This design was run with modified .lib files in place of the original ASAP7 PDK's. Gate delays, capacitances and power were changed (see the excerpt below), so these are not the results of the original ASAP7. The PDK's .lef, .gds and wire RC files are unchanged.

## src/rtl/hoaaned_arb_ctrl.sv

```systemverilog
// Two-way round-robin front end for a shared hybrid approximate adder.
// OR-approximates the low bits, detects the error, optionally re-adds exactly.
module hoaaned_arb_ctrl #(
   parameter int WIDTH = 8,
   parameter int LSB_W = 4,
   parameter int CNT_W = 8
) (
   input  logic             clk,
   input  logic             rst_n,
   input  logic             req0_valid,
   output logic             req0_ready,
   input  logic [WIDTH-1:0] req0_a,
   input  logic [WIDTH-1:0] req0_b,
   input  logic             req1_valid,
   output logic             req1_ready,
   input  logic [WIDTH-1:0] req1_a,
   input  logic [WIDTH-1:0] req1_b,
   input  logic             cfg_correct,
   input  logic             cnt_clr,
   output logic             res_valid,
   input  logic             res_ready,
   output logic [WIDTH:0]   res_sum,
   output logic             res_id,
   output logic             res_err,
   output logic             res_corrected,
   output logic [CNT_W-1:0] err_count
);

   typedef enum logic [1:0] {
      IDLE    = 2'd0,
      APPROX  = 2'd1,
      CORRECT = 2'd2,
      HOLD    = 2'd3
   } state_t;

   state_t state, state_nx;

   logic [WIDTH-1:0]     a_q, b_q;
   logic                 id_q, corr_q;
   logic                 last_grant;
   logic                 gnt0, gnt1, accept;
   logic [WIDTH-LSB_W:0] hi_sum;
   logic [LSB_W-1:0]     lo_or;
   logic                 err;
   logic [WIDTH:0]       approx, exact;
   logic                 cnt_max;

   // Ties go to the requester that did not win last time.
   assign gnt0 = req0_valid & (~req1_valid | last_grant);
   assign gnt1 = req1_valid & (~req0_valid | ~last_grant);

   assign hi_sum  = {1'b0, a_q[WIDTH-1:LSB_W]} + {1'b0, b_q[WIDTH-1:LSB_W]};
   assign lo_or   = a_q[LSB_W-1:0] | b_q[LSB_W-1:0];
   assign err     = |(a_q[LSB_W-1:0] & b_q[LSB_W-1:0]);
   assign approx  = {hi_sum, lo_or};
   assign exact   = {1'b0, a_q} + {1'b0, b_q};
   assign cnt_max = &err_count;

   always_ff @(posedge clk) begin
      if (!rst_n) state <= IDLE;
      else        state <= state_nx;
   end

   always_comb begin
      state_nx = state;
      unique case (state)
         IDLE:    if (req0_valid | req1_valid) state_nx = APPROX;
         APPROX:  state_nx = (err & corr_q) ? CORRECT : HOLD;
         CORRECT: state_nx = HOLD;
         HOLD:    if (res_ready) state_nx = IDLE;
         default: state_nx = IDLE;
      endcase
   end

   always_comb begin
      req0_ready = rst_n & (state == IDLE) & gnt0;
      req1_ready = rst_n & (state == IDLE) & gnt1;
      accept     = req0_ready | req1_ready;
   end

   always_ff @(posedge clk) begin
      if (!rst_n) begin
         a_q           <= '0;
         b_q           <= '0;
         id_q          <= 1'b0;
         corr_q        <= 1'b0;
         last_grant    <= 1'b1;
         res_valid     <= 1'b0;
         res_sum       <= '0;
         res_id        <= 1'b0;
         res_err       <= 1'b0;
         res_corrected <= 1'b0;
      end else begin
         if (accept) begin
            a_q        <= gnt1 ? req1_a : req0_a;
            b_q        <= gnt1 ? req1_b : req0_b;
            id_q       <= gnt1;
            corr_q     <= cfg_correct;
            last_grant <= gnt1;
         end
         unique case (state)
            APPROX: begin
               if (!(err & corr_q)) begin
                  res_sum       <= approx;
                  res_err       <= err;
                  res_corrected <= ~err;
                  res_id        <= id_q;
                  res_valid     <= 1'b1;
               end
            end
            CORRECT: begin
               res_sum       <= exact;
               res_err       <= 1'b1;
               res_corrected <= 1'b1;
               res_id        <= id_q;
               res_valid     <= 1'b1;
            end
            HOLD: if (res_ready) res_valid <= 1'b0;
            default: ;
         endcase
      end
   end

   // Clear beats a same-cycle increment.
   always_ff @(posedge clk) begin
      if (!rst_n || cnt_clr)
         err_count <= '0;
      else if (state == APPROX && err && !cnt_max)
         err_count <= err_count + {{(CNT_W-1){1'b0}}, 1'b1};
   end

endmodule
```

## config.mk

```make
export PLATFORM = asap7
export DESIGN_NAME = hoaaned_arb_ctrl
export DESIGN_NICKNAME = d
export VERILOG_FILES = /design/src/rtl/hoaaned_arb_ctrl.sv
export SDC_FILE = /design/constraint.sdc
export NUM_CORES = 1
export LEC_CHECK = 0
export BC_NLDM_LIB_FILES = /design/modified/asap7sc7p5t_AO_RVT_FF_nldm_211120.lib /design/modified/asap7sc7p5t_INVBUF_RVT_FF_nldm_220122.lib /design/modified/asap7sc7p5t_OA_RVT_FF_nldm_211120.lib /design/modified/asap7sc7p5t_SIMPLE_RVT_FF_nldm_211120.lib /design/modified/asap7sc7p5t_SEQ_RVT_FF_nldm_220123.lib
export BUFFER_PORTS_ARGS = -buffer_cell BUFx2_ASAP7_75t_R
export CAP_MARGIN = 5
export CORE_UTILIZATION = 55
export CORNER = BC
export DETAILED_ROUTE_END_ITERATION = 16
export GPL_ROUTABILITY_DRIVEN = 0
export PLACE_DENSITY = 0.8
export RECOVER_POWER = 50
export SYNTH_ARGS = -nofsm -noshare
export SYNTH_HDL_FRONTEND = slang
export SYNTH_SLANG_ARGS = --single-unit
```

## constraint.sdc

```tcl
# times in ps, capacitances in fF
create_clock -name clk -period 410 [get_ports clk]
set_clock_uncertainty 15 [all_clocks]
set_input_delay 82 -clock clk [delete_from_list [all_inputs] [get_ports clk]]
set_output_delay 82 -clock clk [all_outputs]
set_load 10 [all_outputs]
```

## asap7_excerpts/config.mk

```make
# From asap7/config.mk (excerpt)
# A value set with ?= is a default, which the design's own settings replace.
export DONT_USE_CELLS          = *x1p*_ASAP7* *xp*_ASAP7*
export DONT_USE_CELLS          += SDF* ICG*
export IO_PLACER_H             ?= M4
export IO_PLACER_V             ?= M5
export MIN_ROUTING_LAYER       ?= M2
export MIN_CLK_ROUTING_LAYER   ?= M4
export MAX_ROUTING_LAYER       ?= M7
```

## asap7_excerpts/tech.lef

```lef
# From asap7/lef/asap7_tech_1x_201209.lef (excerpt)
LAYER M1
  TYPE ROUTING ;
  DIRECTION VERTICAL ;
  PITCH 0.036 ;
  WIDTH 0.018 ;
END M1
LAYER M2
  TYPE ROUTING ;
  DIRECTION HORIZONTAL ;
  WIDTH 0.018 ;
  PITCH 0.045 0.036 ;
END M2
LAYER M3
  TYPE ROUTING ;
  DIRECTION VERTICAL ;
  PITCH 0.036 ;
  WIDTH 0.018 ;
END M3
LAYER M4
  TYPE ROUTING ;
  DIRECTION HORIZONTAL ;
  PITCH 0.048 ;
  WIDTH 0.024 ;
END M4
LAYER M5
  TYPE ROUTING ;
  DIRECTION VERTICAL ;
  PITCH 0.048 ;
  WIDTH 0.024 ;
END M5
LAYER M6
  TYPE ROUTING ;
  DIRECTION HORIZONTAL ;
  PITCH 0.064 ;
  WIDTH 0.032 ;
END M6
LAYER M7
  TYPE ROUTING ;
  DIRECTION VERTICAL ;
  PITCH 0.064 ;
  WIDTH 0.032 ;
  TYPE ROUTING ;
  DIRECTION VERTICAL ;
END M7
# From asap7/lef/asap7sc7p5t_28_R_1x_220121a.lef (excerpt)
SITE asap7sc7p5t
  CLASS CORE ;
  SIZE 0.054 BY 0.270 ;
END asap7sc7p5t
```

## asap7_excerpts/setRC.tcl

```tcl
# From asap7/setRC.tcl (excerpt)
# kohm/um and fF/um, for estimates until the routed wires are extracted.
set_layer_rc -layer M2 -resistance 4.62311E-02 -capacitance 1.84542E-01
set_layer_rc -layer M3 -resistance 3.63251E-02 -capacitance 1.53955E-01
set_layer_rc -layer M4 -resistance 2.03083E-02 -capacitance 1.89434E-01
set_layer_rc -layer M5 -resistance 1.93005E-02 -capacitance 1.71593E-01
set_layer_rc -layer M6 -resistance 1.18619E-02 -capacitance 1.76146E-01
set_layer_rc -layer M7 -resistance 1.25311E-02 -capacitance 1.47030E-01
set_wire_rc -signal -resistance 3.23151E-02 -capacitance 1.73323E-01
set_wire_rc -clock -resistance 5.13971E-02 -capacitance 1.44549E-01
```

## asap7_excerpts/modified/cells.lib

```liberty
/* modified .lib (not the original values) */
/* Excerpt of the modified library that the flow read. Cells: for some kinds of gate, the type with
   the most instances after synthesis of the first run. It also covers part of the worst setup path
   after layout of the first run. Some of that path's arcs have their delay table, with only the
   index points near the path's slews and loads. The other tables are samples, cut to their first
   index points. Units and nominal conditions, the same in each file, are given once. Other cells,
   attributes and tables are omitted. */
/* /design/modified/asap7sc7p5t_AO_RVT_FF_nldm_211120.lib (modified) */
library (asap7sc7p5t_AO_RVT_FF_nldm_211120) {
  delay_model : table_lookup;
  capacitive_load_unit (1,ff);
  leakage_power_unit : "1pW";
  time_unit : "1ps";
  voltage_unit : "1V";
  nom_voltage : 0.77;
  lu_table_template (delay_template_7x7_x1) {
    variable_1 : input_net_transition;
    variable_2 : total_output_net_capacitance;
  }
  cell (AO21x1_ASAP7_75t_R) {
    area : 0.08748;
    leakage_power () {
      value : 38.5471;
    }
    pin (Y) {
      direction : output;
      function : "(A1 * A2) + (B)";
      timing () {
        related_pin : "A1";
        timing_sense : positive_unate;
        timing_type : combinational;
        cell_rise (delay_template_7x7_x1) {
          index_1 ("5, 10, 20");
          index_2 ("0.72, 1.44");
          values ( \
            "10.9519, 12.9723", \
            "11.7317, 13.7554", \
            "13.0228, 15.0835" \
          );
        }
      }
    }
    pin (A1) {
      direction : input;
      capacitance : 0.465006;
    }
    pin (A2) {
      direction : input;
      capacitance : 0.47563;
    }
    pin (B) {
      direction : input;
      capacitance : 0.475847;
    }
  }
}
/* /design/modified/asap7sc7p5t_INVBUF_RVT_FF_nldm_220122.lib (modified) */
library (asap7sc7p5t_INVBUF_RVT_FF_nldm_211120) {
  lu_table_template (delay_template_7x7_x1) {
    variable_1 : input_net_transition;
    variable_2 : total_output_net_capacitance;
  }
  power_lut_template (power_template_7x7_x1) {
    variable_1 : input_transition_time;
    variable_2 : total_output_net_capacitance;
  }
  cell (BUFx2_ASAP7_75t_R) {
    area : 0.0729;
    leakage_power () {
      value : 30.4425;
    }
    pin (Y) {
      direction : output;
      function : "A";
      timing () {
        related_pin : "A";
        timing_sense : positive_unate;
        timing_type : combinational;
        cell_rise (delay_template_7x7_x1) {
          index_1 ("5, 10");
          index_2 ("5.76, 11.52, 23.04");
          values ( \
            "23.6737, 33.2185, 51.982", \
            "25.5662, 35.1092, 53.8676" \
          );
        }
      }
      internal_power () {
        related_pin : "A";
        rise_power (power_template_7x7_x1) {
          index_1 ("5, 10");
          index_2 ("1.44, 2.88, 5.76");
          values ( \
            "0.272621, 0.285063, 0.298267", \
            "0.264461, 0.275294, 0.287865" \
          );
        }
      }
    }
    pin (A) {
      direction : input;
      capacitance : 0.380848;
    }
  }
  cell (INVx1_ASAP7_75t_R) {
    area : 0.04374;
    leakage_power () {
      value : 24.4622;
    }
    pin (Y) {
      direction : output;
      function : "!A";
      timing () {
        related_pin : "A";
        timing_sense : negative_unate;
        timing_type : combinational;
        cell_rise (delay_template_7x7_x1) {
          index_1 ("5, 10");
          index_2 ("0.72, 1.44, 2.88");
          values ( \
            "5.86879, 8.10032, 12.47", \
            "7.5389, 10.0005, 14.3505" \
          );
        }
      }
    }
    pin (A) {
      direction : input;
      capacitance : 0.444415;
    }
  }
}
/* /design/modified/asap7sc7p5t_OA_RVT_FF_nldm_211120.lib (modified) */
library (asap7sc7p5t_OA_RVT_FF_nldm_211120) {
  lu_table_template (delay_template_7x7_x1) {
    variable_1 : input_net_transition;
    variable_2 : total_output_net_capacitance;
  }
  cell (OA211x2_ASAP7_75t_R) {
    area : 0.11664;
    leakage_power () {
      value : 53.8363;
    }
    pin (Y) {
      direction : output;
      function : "(A1 * B * C) + (A2 * B * C)";
      timing () {
        related_pin : "A1";
        timing_sense : positive_unate;
        timing_type : combinational;
        cell_rise (delay_template_7x7_x1) {
          index_1 ("5, 10, 20");
          index_2 ("1.44, 2.88, 5.76");
          values ( \
            "15.4872, 17.7948, 21.6061", \
            "16.623, 18.854, 22.6836", \
            "18.8097, 21.0949, 24.9101" \
          );
        }
      }
    }
    pin (A1) {
      direction : input;
      capacitance : 0.362581;
    }
    pin (A2) {
      direction : input;
      capacitance : 0.382181;
    }
    pin (B) {
      direction : input;
      capacitance : 0.292801;
    }
    pin (C) {
      direction : input;
      capacitance : 0.299665;
    }
  }
}
/* /design/modified/asap7sc7p5t_SIMPLE_RVT_FF_nldm_211120.lib (modified) */
library (asap7sc7p5t_SIMPLE_RVT_FF_nldm_250407) {
  lu_table_template (delay_template_7x7) {
    variable_1 : input_net_transition;
    variable_2 : total_output_net_capacitance;
  }
  power_lut_template (power_template_7x7) {
    variable_1 : input_transition_time;
    variable_2 : total_output_net_capacitance;
  }
  cell (AND2x2_ASAP7_75t_R) {
    area : 0.08748;
    cell_leakage_power : 31.9863;
    leakage_power () {
      value : 31.9863;
    }
    pin (Y) {
      direction : output;
      function : "(A * B)";
      timing () {
        related_pin : "B";
        timing_sense : positive_unate;
        timing_type : combinational;
        cell_rise (delay_template_7x7) {
          index_1 ("20, 40, 80");
          index_2 ("2.88, 5.76");
          values ( \
            "15.6682, 18.8886", \
            "18.3148, 21.5727", \
            "21.7437, 25.0261" \
          );
        }
      }
    }
    pin (A) {
      direction : input;
      capacitance : 0.554216;
    }
    pin (B) {
      direction : input;
      capacitance : 0.565471;
    }
  }
  cell (AND4x1_ASAP7_75t_R) {
    area : 0.10206;
    pin (Y) {
      direction : output;
      function : "(A * B * C * D)";
      timing () {
        related_pin : "C";
        timing_sense : positive_unate;
        timing_type : combinational;
        cell_rise (delay_template_7x7) {
          index_1 ("10, 20");
          index_2 ("0.72, 1.44");
          values ( \
            "16.2651, 18.4023", \
            "17.3281, 19.4599" \
          );
        }
      }
    }
    pin (A) {
      direction : input;
      capacitance : 0.644438;
    }
    pin (B) {
      direction : input;
      capacitance : 0.601582;
    }
    pin (C) {
      direction : input;
      capacitance : 0.599869;
    }
    pin (D) {
      direction : input;
      capacitance : 0.617455;
    }
  }
  cell (MAJx2_ASAP7_75t_R) {
    area : 0.13122;
    cell_leakage_power : 96.6396;
    leakage_power () {
      value : 96.6396;
    }
    pin (Y) {
      direction : output;
      function : "(A * B) + (A * C) + (B * C)";
      timing () {
        related_pin : "A";
        timing_sense : positive_unate;
        timing_type : combinational;
        cell_rise (delay_template_7x7) {
          index_1 ("5, 10, 20");
          index_2 ("1.44, 2.88, 5.76");
          values ( \
            "14.4014, 16.6295, 20.4411", \
            "15.653, 17.8777, 21.68", \
            "18.129, 20.347, 24.1405" \
          );
        }
      }
    }
    pin (A) {
      direction : input;
      capacitance : 0.508269;
    }
    pin (B) {
      direction : input;
      capacitance : 0.963039;
    }
    pin (C) {
      direction : input;
      capacitance : 0.829336;
    }
  }
  cell (NAND2x1_ASAP7_75t_R) {
    area : 0.08748;
    cell_leakage_power : 43.8137;
    leakage_power () {
      value : 43.8137;
    }
    pin (Y) {
      direction : output;
      function : "(!A) + (!B)";
      timing () {
        related_pin : "A";
        timing_sense : negative_unate;
        timing_type : combinational;
        cell_rise (delay_template_7x7) {
          index_1 ("5, 10");
          index_2 ("0.72, 1.44, 2.88");
          values ( \
            "5.42846, 6.83004, 9.55451", \
            "6.57579, 7.98574, 10.7288" \
          );
        }
      }
      internal_power () {
        related_pin : "B";
        rise_power (power_template_7x7) {
          index_1 ("5, 10");
          index_2 ("0.72, 1.44");
          values ( \
            "0.207194, 0.22653", \
            "0.188973, 0.205749" \
          );
        }
      }
    }
    pin (A) {
      direction : input;
      capacitance : 0.873974;
    }
    pin (B) {
      direction : input;
      capacitance : 0.875246;
    }
  }
  cell (NOR2x1_ASAP7_75t_R) {
    area : 0.08748;
    cell_leakage_power : 26.1476;
    leakage_power () {
      value : 26.1476;
    }
    pin (Y) {
      direction : output;
      function : "(!A * !B)";
      timing () {
        related_pin : "A";
        timing_sense : negative_unate;
        timing_type : combinational;
        cell_rise (delay_template_7x7) {
          index_1 ("5, 10");
          index_2 ("0.72, 1.44");
          values ( \
            "5.35426, 6.84497", \
            "6.316, 7.85429" \
          );
        }
      }
    }
    pin (A) {
      direction : input;
      capacitance : 0.969602;
    }
    pin (B) {
      direction : input;
      capacitance : 0.982729;
    }
  }
  cell (OR3x1_ASAP7_75t_R) {
    area : 0.08748;
    cell_leakage_power : 50.2366;
    leakage_power () {
      value : 50.2366;
    }
    pin (Y) {
      direction : output;
      function : "(A) + (B) + (C)";
      timing () {
        related_pin : "A";
        timing_sense : positive_unate;
        timing_type : combinational;
        cell_rise (delay_template_7x7) {
          index_1 ("5, 10, 20");
          index_2 ("0.72, 1.44");
          values ( \
            "7.48915, 9.04958", \
            "8.54415, 10.1066", \
            "9.9852, 11.5701" \
          );
        }
      }
    }
    pin (A) {
      direction : input;
      capacitance : 0.581789;
    }
    pin (B) {
      direction : input;
      capacitance : 0.545736;
    }
    pin (C) {
      direction : input;
      capacitance : 0.575179;
    }
  }
  cell (XOR2x2_ASAP7_75t_R) {
    area : 0.16038;
    cell_leakage_power : 63.088;
    leakage_power () {
      value : 63.088;
    }
    pin (Y) {
      direction : output;
      function : "(A * !B) + (!A * B)";
      timing () {
        related_pin : "A";
        timing_sense : non_unate;
        timing_type : combinational;
        cell_rise (delay_template_7x7) {
          index_1 ("5, 10, 20");
          index_2 ("1.44, 2.88");
          values ( \
            "23.2362, 25.8367", \
            "24.7122, 27.3169", \
            "27.2792, 29.886" \
          );
        }
      }
    }
    pin (A) {
      direction : input;
      capacitance : 0.876327;
    }
    pin (B) {
      direction : input;
      capacitance : 0.951931;
    }
  }
}
/* /design/modified/asap7sc7p5t_SEQ_RVT_FF_nldm_220123.lib (modified) */
library (asap7sc7p5t_SEQ_RVT_FF_nldm_220123) {
  lu_table_template (delay_template_7x7) {
    variable_1 : input_net_transition;
    variable_2 : total_output_net_capacitance;
  }
  power_lut_template (passive_power_template_7x1) {
    variable_1 : input_transition_time;
  }
  cell (DFFHQNx1_ASAP7_75t_R) {
    area : 0.2916;
    leakage_power () {
      value : 63.2932;
    }
    pin (QN) {
      direction : output;
      function : "IQN";
      timing () {
        related_pin : "CLK";
        timing_sense : non_unate;
        timing_type : rising_edge;
        cell_rise (delay_template_7x7) {
          index_1 ("20, 40, 80");
          index_2 ("5.76, 11.52, 23.04");
          values ( \
            "70.2939, 90.3997, 128.709", \
            "74.9671, 95.0727, 133.387", \
            "81.0481, 101.141, 139.471" \
          );
        }
      }
    }
    pin (CLK) {
      direction : input;
      capacitance : 0.475029;
      internal_power () {
        when : "(!D * !QN)";
        fall_power (passive_power_template_7x1) {
          index_1 ("5, 10, 20");
          values ( \
            "0.649645, 0.644401, 0.639734" \
          );
        }
      }
    }
    pin (D) {
      direction : input;
      capacitance : 0.565429;
    }
    ff (IQN,IQNN) {
      clocked_on : "CLK";
      next_state : "!D";
    }
  }
}
```

# results with the modified .lib
**Word level (Yosys, flattened, before mapping)**

Cells that the tools add are included.

- $add $sub $neg: 3
- Equality and inequality tests: 6
- Multiplexer cells: 17
- Bitwise logic cells: 16
- Reductions and logical operators: 13

Operator list:

| kind | count |
|---|---|
| case mux 9 bit (2 select lines) | 1 |
| two-way mux 8 bit | 2 |
| adder 8 x 8 -> 9 bit | 1 |
| two-way mux 9 bit | 1 |
| adder 8 x 1 -> 8 bit (second input constant) | 1 |
| case mux 2 bit (4 select lines) | 1 |
| AND reduction 8 bit | 1 |
| AND 1 bit | 6 |
| two-way mux 1 bit | 6 |
| inequality test 2 bit (second input constant) | 3 |
| case mux 1 bit (2 select lines) | 3 |
| adder 4 x 4 -> 5 bit | 1 |
| AND 4 bit | 1 |
| == test 2 bit (second input constant) | 2 |
| two-way mux 2 bit | 2 |
| inverter 1 bit | 4 |
| OR 1 bit | 4 |
| OR 4 bit | 1 |
| AND reduction 2 bit | 2 |
| OR reduction 4 bit | 1 |
| case mux 1 bit (3 select lines) | 1 |
| AND reduction 3 bit | 1 |
| nonzero test 3 bit | 1 |
| == test 2 x 1 -> 1 bit (second input constant) | 1 |
| 5 further kinds | 7 |

- Input bits: 39
- Bits in registers: 42
- Word-level logic and storage cells: 67

**Depth between registers and ports, before layout**

Gate-level depths: netlist of the first run.

- Depth in word-level cells: 5
- Depth in mapped cells: 9
- Depth with buffers taken out: 7

**Worst setup path before layout of the first run**

No wires, ideal clock.

- Kind: input -> output
- Start: input req0_valid
- End: output req1_ready
- Path buffers: 2
- Slack: 139.4 ps
- Required time: 313.0 ps
- Stages on the path: 5
- Arrival: 173.6 ps
- Path through: INVx1 OA21x2 BUFx4f BUFx3 AND3x1

- Longest elaborated chain between the ends: 4

RTL lines:

| item | line | source |
|---|---|---|
| start: declaration | 10 | `input logic req0_valid,` |
| inverter 1 bit | 50 | `assign gnt1 = req1_valid & (~req0_valid \| ~last_grant);` |
| OR 1 bit | 50 |  |
| AND 1 bit | 50 |  |
| AND 1 bit | 77 | `req1_ready = rst_n & (state == IDLE) & gnt1;` |
| end: declaration | 15 | `output logic req1_ready,` |

Every way passes these cells.

**Final worst setup path of the first run**

- Start: register state[0]
- End: output req0_ready

- Longest elaborated chain between the ends: 3

RTL lines:

| item | line | source |
|---|---|---|
| start: declaration | 36 | `state_t state, state_nx;` |
| start signal: assignment | 61 | `else state <= state_nx;` |
| logical NOT 2 bit | 76 | `req0_ready = rst_n & (state == IDLE) & gnt0;` |
| AND 1 bit (2 in series) | 76 |  |
| end: declaration | 11 | `output logic req0_ready,` |

Every way passes these cells.

**Cells and area after synthesis of the first run, for the excerpt's cell types**

Cells by type:

| cell type | count | area (µm²) |
|---|---|---|
| DFFHQNx1 | 42 | 12.247 |
| BUFx2 | 42 | 3.062 |
| NAND2x1 | 36 | 3.149 |
| INVx1 | 36 | 1.575 |
| AND2x2 | 27 | 2.362 |
| AO21x1 | 26 | 2.274 |
| OA211x2 | 25 | 2.916 |
| OR3x1 | 11 | 0.962 |
| NOR2x1 | 9 | 0.787 |
| AND4x1 | 7 | 0.714 |
| XOR2x2 | 5 | 0.802 |
| MAJx2 | 3 | 0.394 |
| types not in the excerpt (24) | 87 | 10.658 |
| all cells | 356 | 41.903 |

**Worst setup path after layout of the first run, arc by arc**

Extracted parasitics: loads include the wires, and delays are computed at the effective capacitance, not at the whole load.

- Kind: register -> output
- Clock arrival at the launching flip-flop: 45.5 ps

Arc by arc:

| cell type | arc | transitions | input wire delay (ps) | slew at the input (ps) | load capacitance (fF) | arc delay (ps) |
|---|---|---|---|---|---|---|
| DFFHQNx1 | CLK to QN | rise to rise | 0.0 | 31.3 | 8.46 | 81.6 |
| AND2x2 | B to Y | rise to rise | 1.4 | 75.0 | 3.46 | 21.7 |
| AND4x1 | C to Y | rise to rise | 0.8 | 12.3 | 0.55 | 16.0 |
| BUFx2 | A to Y | rise to rise | 0.0 | 7.7 | 10.17 | 31.6 |

- Arrival: 199.4 ps
- Required time: 313.0 ps
- Slack: 113.6 ps

# results with the modified .lib
==> out/qor.yml, run 1 <==
power_and_ir_drop:
  vdd_ir_drop_max_uv: 2760
  leakagePower_nw: 12.5
  p_switching_mw: 0.194
  p_comb_frac: 0.417
  power_frac_seq: 0.401
  power_density_nw_per_um2: 11600
  clkPwrFrac: 0.183
  p_sw_frac: 0.380
  intPower_mw: 0.315
route:
  wl_m3_um: 280
  ant_nets: 0
  dr.pass1.iters: 3
  wl_m4_um: 63
  vias: 2798
  viasPerCell: 6.52
  post-route-drc-count: 0
  wl_per_cell_um: 1.53
  drtIter0Drc: 63
  drt-m2-wl_um: 275
  drt-total-wl_um: 658
worst_setup_path:
  reg2reg_depth: 5
  cp_max_fo: 12
  critPathKind: "reg -> out"
  r2r_end: "res_sum[7]"
  end_kind: "output port"
  regToRegSetupSlack_ps: 140
  critPathArrivalTime_ps: 199
  critPathTopFamily: "flip-flops"
  startpoint_type: "flip-flop"
  cp.buffers_inverters: 1
  worstPathRequired_ps: 313
  cp_slowest_stage_delay_ps: 82
  path_cells: "AND2x2, AND4x1, BUFx2"
  r2r_start: "state[1]"
  cpMaxStageDelayCell: "DFFHQNx1"
outcome:
  outcome: "finished clean"
place:
  dp_hpwl_um: 512
  dp.cells: 421
  io_buffer_count: 61
cts:
  ctsHoldBuffers: 0
  htree_levels: 2
  cts.sinks: 42
  cts_buffer_depth: 2
  cts_setup_buffers: 0
  clockRootBuffer: "BUFx2"
  cts_tree: "done"
  cts.clk_slew.worst_paths_ps: 35
  clk-insertion-delay-late_ps: 47
  cts_resized: 0
  cts_inserted_buffers: 5
global_routing:
  grt_pass1_wl_um: 1120
  first_global_vias: 2695
  grt.total_usage: 0.0735
  overflow: 0
  grt_max_degree: 38
synthesis:
  synthesis.area_um2: 41.9
  synth_warnings: 1
  avgSynthCellArea_um2: 0.118
  synth-seq-cells: 42
  seq_area_frac_synth: 0.292
  syn_inst: 356
  syn_nets: 396
  ys_types: 36
min_path:
  hp-start: "cfg_correct"
  worstHoldEndpoint: "corr_q"
  min_path_cells: 2
  hold_path_class: "in -> reg"
sta:
  relSlewSlack: 0.571
  worst_slew_pin_slew_ps: 137
  final_max_slew_viol_count: 0
  rsz0062_at_grt: "false"
  hold_violations: 0
  setup_tns_ps: 0
  finalSetupViolations: 0
  fmax_mhz: 3370
  period_needed_ps: 296
  fin_crit_sh: 0.723
cells_and_area:
  area.growth.synth_to_final_pct: 4.70
  fin_nets: 404
  antenna_cells: 0
  nFillCells: 431
  most-common-layout-cells: "BUFx2 (66), DFFHQNx1 (42), INVx1 (36), NAND2x1 (36), AND2x2 (27)"
  final_cells: 429
  mostFrequentLayoutCell: "BUFx2"
  drive_gt1_frac: 0.425
die:
  die_w_um: 10.7
  core-area_um2: 75.1
  rows: 32
  initial_utilization: 0.558
  die_y_um: 10.7
  die_area_um2: 115
  io_pins: 62
job:
  maxCapViolCount: 0
## registers in the layout, indices dropped and copies added, names as in the netlist, 2 cells and up
register,count
a_q,8
state,2
b_q,8
err_count,8
res_sum,9
## metrics by stage
stage                      util  power (mW)  hold WS (ps)  instance area, µm²  setup WS, ps
final                     0.584       0.509          31.4                43.9           114
after global routing      0.584       0.526          28.4                43.9           108
after CTS                 0.584       0.510          31.0                43.9           114
after detailed placement  0.574       0.422          31.1                43.1           129
after global placement    0.574       0.419          30.5                43.1           130
after floorplan               -       0.435          28.4                41.9           139
## cell usage after synthesis
library cell  count  share of area
AND2x2           27          0.056
AND3x1           11          0.023
AND4x1            7          0.017
AND5x1            1         0.0028
AO211x2           1         0.0056
AO21x1           26          0.054
AO221x1           2         0.0070
AO32x1            2         0.0056
AOI211x1          4          0.017
AOI21x1           2         0.0056
AOI22x1           1         0.0035
BUFx2            42          0.073
BUFx3             7          0.015
BUFx4f            5          0.014
BUFx6f            6          0.021
DFFHQNx1         42           0.29
FAx1              1         0.0049
INVx1            36          0.038
MAJx2             3         0.0094
NAND2x1          36          0.075
NAND3x1           1         0.0038
NOR2x1            9          0.019
NOR3x1            1         0.0038
OA211x2          25          0.070
OA21x2           14          0.034
OA22x2            2         0.0070
OA31x2            3          0.016
OAI21x1           8          0.022
OAI22x1           2         0.0070
OR2x2             3         0.0063
OR3x1            11          0.023
OR4x1             5          0.012
OR5x1             1         0.0028
XNOR2x2           3          0.011
XOR2x1            1         0.0042
XOR2x2            5          0.019
## routing by layer
layer	vias to the layer above	share of wire	GRT usage
M4	39	0.096	0.0326
M7	-	0	0
M2	1440	0.42	0.169
M1	1179	-	-
M5	0	0.059	0.0328
M3	140	0.43	0.129
M6	0	0	0
## cell type report
| cell class | count | area (µm²) | share of cell area |
|---|---|---|---|
| timing repair buffer | 61 | 4.45 | 0.101 |
| multi-input combinational | 218 | 22.9 | 0.523 |
| inverter | 36 | 1.57 | 0.0359 |
| clock inverter | 2 | 0.190 | 0.00432 |
| sequential | 42 | 12.2 | 0.279 |
| clock buffer | 6 | 0.598 | 0.0136 |
| tap | 64 | 1.87 | 0.0425 |
## worst max path at each step
stage                    start         end  slack [ps]  depth (start not counted)
finish                state[0]  req0_ready         114                          3
global route          state[0]  req1_ready         108                          3
CTS                   state[0]  req0_ready         114                          3
detailed placement  req0_valid  req1_ready         129                          5
global placement         rst_n  req1_ready         130                          3
floorplan           req0_valid  req1_ready         139                          5
## power by group through the flow
| stage | clock, mW | sequential (mW) | combinational [mW] |
|---|---|---|---|
| floorplan | 0 | 0.190 | 0.245 |
| global placement | 0 | 0.209 | 0.210 |
| detailed placement | 0 | 0.209 | 0.212 |
| CTS | 0.0935 | 0.204 | 0.213 |
| global route | 0.0969 | 0.206 | 0.223 |
| finish | 0.0930 | 0.204 | 0.212 |
## cells by family after synthesis
family,after synthesis,synth area share
compound gates,92,0.254
fa+ha+maj,4,0.0143
buf+inv,96,0.160
flops,42,0.292
simple gates,113,0.245
xor+xnor,9,0.0348
## worst register-to-register path, stage delays in order (launching register included)
cell and delay, ps:
DFFHQNx1 81, INVx1 45, AND2x2 27, AO21x1 43
INVx1 29, OA31x2 22
Note: power is estimated with default switching activity, not from simulation.
==> inputs of run 2 (changes only) <==
CORE_UTILIZATION = 51   (was 55)
PLACE_DENSITY = 0.78   (was 0.8)
clock period = 250 ps   (was 410 ps; I/O delays follow)
# results with the modified .lib
==> run 2 against run 1 <==
  * Non-clock buffer count grew 18
  * Utilization fell by 1.6 points
  * Sequential share of layout area shrank 1.0 points
  * Sequential power up 55%
  * Die area up 6.4%
  * Via count is 2.2% higher
  * Design area up 4.0%
  * Worst hold slack got worse by 27 ps
==> out/qor.yml, run 2 (same netlist as run 1, synthesis figures left out) <==
min_path:
  worstHoldEndpoint: "err_count[6]"  # was corr_q
  hp-start: "cnt_clr"  # was cfg_correct
  min_path_cells: 3  # was 2
  hold_path_class: "in -> reg"  # unchanged
route:
  drt-total-wl_um: 692  # was 658 µm
  wl_per_cell_um: 1.54  # was 1.53 µm
  post-route-drc-count: 0  # unchanged
  viasPerCell: 6.37  # was 6.52
  vias: 2859  # was 2798
  dr.pass1.iters: 4  # was 3
  ant_nets: 0  # unchanged
  drtIter0Drc: 64  # was 63
worst_setup_path:
  cp_slowest_stage_delay_ps: 53  # was 82 ps
  startpoint_type: "flip-flop"  # unchanged
  critPathArrivalTime_ps: 177  # was 199 ps
  r2r_start: "state[1]"  # unchanged
  critPathKind: "reg -> out"  # unchanged
  reg2reg_depth: 6  # was 5
  regToRegSetupSlack_ps: 21  # was 140 ps
  end_kind: "output port"  # unchanged
  path_cells: "BUFx3, NAND2x1, AND4x1, BUFx2"  # was AND2x2, AND4x1, BUFx2
  cpMaxStageDelayCell: "DFFHQNx1"  # unchanged
  r2r_end: "res_sum[7]"  # unchanged
  worstPathRequired_ps: 185  # was 313 ps
  cp_max_fo: 3  # was 12
cts:
  clk-insertion-delay-late_ps: 47  # about the same
  htree_levels: 2  # unchanged
  cts_buffer_depth: 2  # unchanged
  cts_inserted_buffers: 5  # unchanged
  cts_tree: "done"  # unchanged
  clockRootBuffer: "BUFx2"  # unchanged
  cts.clk_slew.worst_paths_ps: 34  # was 35 ps
  cts.sinks: 42  # unchanged
outcome:
  outcome: "finished clean"  # unchanged
global_routing:
  grt_pass1_wl_um: 1160  # was 1120 µm
  grt.total_usage: 0.0710  # was 0.0735
  grt_max_degree: 27  # was 38
  overflow: 0  # unchanged
  first_global_vias: 2670  # was 2695
power_and_ir_drop:
  vdd_ir_drop_max_uv: 5910  # was 2760 µV
  leakagePower_nw: 13.1  # was 12.5 nW
  power_density_nw_per_um2: 19500  # was 11600 nW/µm²
die:
  die_w_um: 11.1  # was 10.7 µm
  die_area_um2: 122  # was 115 µm²
  rows: 33  # was 32
  core-area_um2: 80.4  # was 75.1 µm²
  die_y_um: 11.1  # was 10.7 µm
  io_pins: 62  # unchanged
  initial_utilization: 0.522  # was 0.558
cells_and_area:
  area.growth.synth_to_final_pct: 8.91  # was 4.70%
  utilization: 0.568  # was 0.584
  fin_area_um2: 45.6  # was 43.9 µm²
  drive_gt1_frac: 0.457  # was 0.425
  mostFrequentLayoutCell: "BUFx2"  # unchanged
  regMostFlops: "res_sum"  # unchanged
  most-common-layout-cells: "BUFx2 (70), DFFHQNx1 (40), INVx1 (36), NAND2x1 (36), AND2x2 (27)"  # was BUFx2 (66), DFFHQNx1 (42), INVx1 (36), NAND2x1 (36), AND2x2 (27)
  nFillCells: 473  # was 431
  largest_register_ffs: 9  # unchanged
  fin_nets: 422  # was 404
  antenna_cells: 0  # unchanged
sta:
  finalSetupViolations: 0  # unchanged
  relSlewSlack: 0.744  # was 0.571
  holdWs_ps: 4.10  # was 31.4 ps
  fin_crit_sh: 0.969
  period_needed_ps: 242
  hold_violations: 0  # unchanged
  worst_slew_pin_slew_ps: 81.9  # was 137 ps
  fmax_mhz: 4130
  final_max_slew_viol_count: 0  # unchanged
  setup_tns_ps: 0  # unchanged
  rsz0062_at_grt: "false"  # unchanged
place:
  io_buffer_count: 61  # unchanged
  dp_hpwl_um: 547  # was 512 µm
  postPlaceCellArea_um2: 44.4  # was 43.1 µm²
job:
  maxCapViolCount: 0  # unchanged
## run 2: cell count changes in the layout (fill, tap and decap cells not counted), sizes merged
cell,previous run,this run
BUF,67,85
## run 2: worst max-delay path, delay by kind of cell (launching register included)
family / cells / cell delay (ps)
flip-flops: 1 / 53
AND/OR/NAND/NOR: 2 / 22
buffers and inverters: 2 / 53
## run 2: report_power, final
group / switching, mW / internal (mW)
clock: 0.0786 / 0.103
combinational: 0.214 / 0.179
sequential: 0.0292 / 0.287
## run 2: layout make-up
type / instances / area [µm²] / area share
Multi-Input combinational cell: 218 / 22.9 / 0.503
Timing Repair Buffer: 79 / 5.96 / 0.131
Tap cell: 66 / 1.92 / 0.0422
Sequential cell: 42 / 12.3 / 0.269
Inverter: 36 / 1.57 / 0.0345
Clock buffer: 6 / 0.802 / 0.0176
Clock inverter: 2 / 0.146 / 0.00319
## run 2: metrics by stage
stage	setup WS (ps)	std cells	power, mW
floorplan	29.4	356	0.713
global placement	26.3	436	0.711
detailed placement	22.3	436	0.716
CTS	1.14	446	0.894
global route	0.170	449	0.923
finish	7.63	449	0.890
## run 2: repair_timing
action                                 4_1_cts  5_1_grt
setup endpoints to repair                    2        2
setup buffers                                1        3
hold buffers                                 1        0
gates resized for setup                      1        2
endpoints found under the hold margin        1        0
gates cloned                                 0        0
## run 2: how the worst max path moves through the flow
stage | from | end | slack, ps | cells past startpoint
floorplan | b_q[1] | res_sum[2] | 29 | 9
global placement | state[1] | res_sum[5] | 26 | 5
detailed placement | state[1] | res_sum[7] | 22 | 5
CTS | state[1] | req0_ready | 1 | 3
global route | last_grant | req0_ready | 0.2 | 4
finish | last_grant | req0_ready | 8 | 4
## run 2: routing by layer
layer	vias to the layer above	routed length [µm]	GRT usage
M3	131	305	0.127
M7	-	0	0
M2	1484	299	0.171
M5	0	26	0.0235
M4	29	61	0.0269
M6	0	0	0
M1	1215	-	-
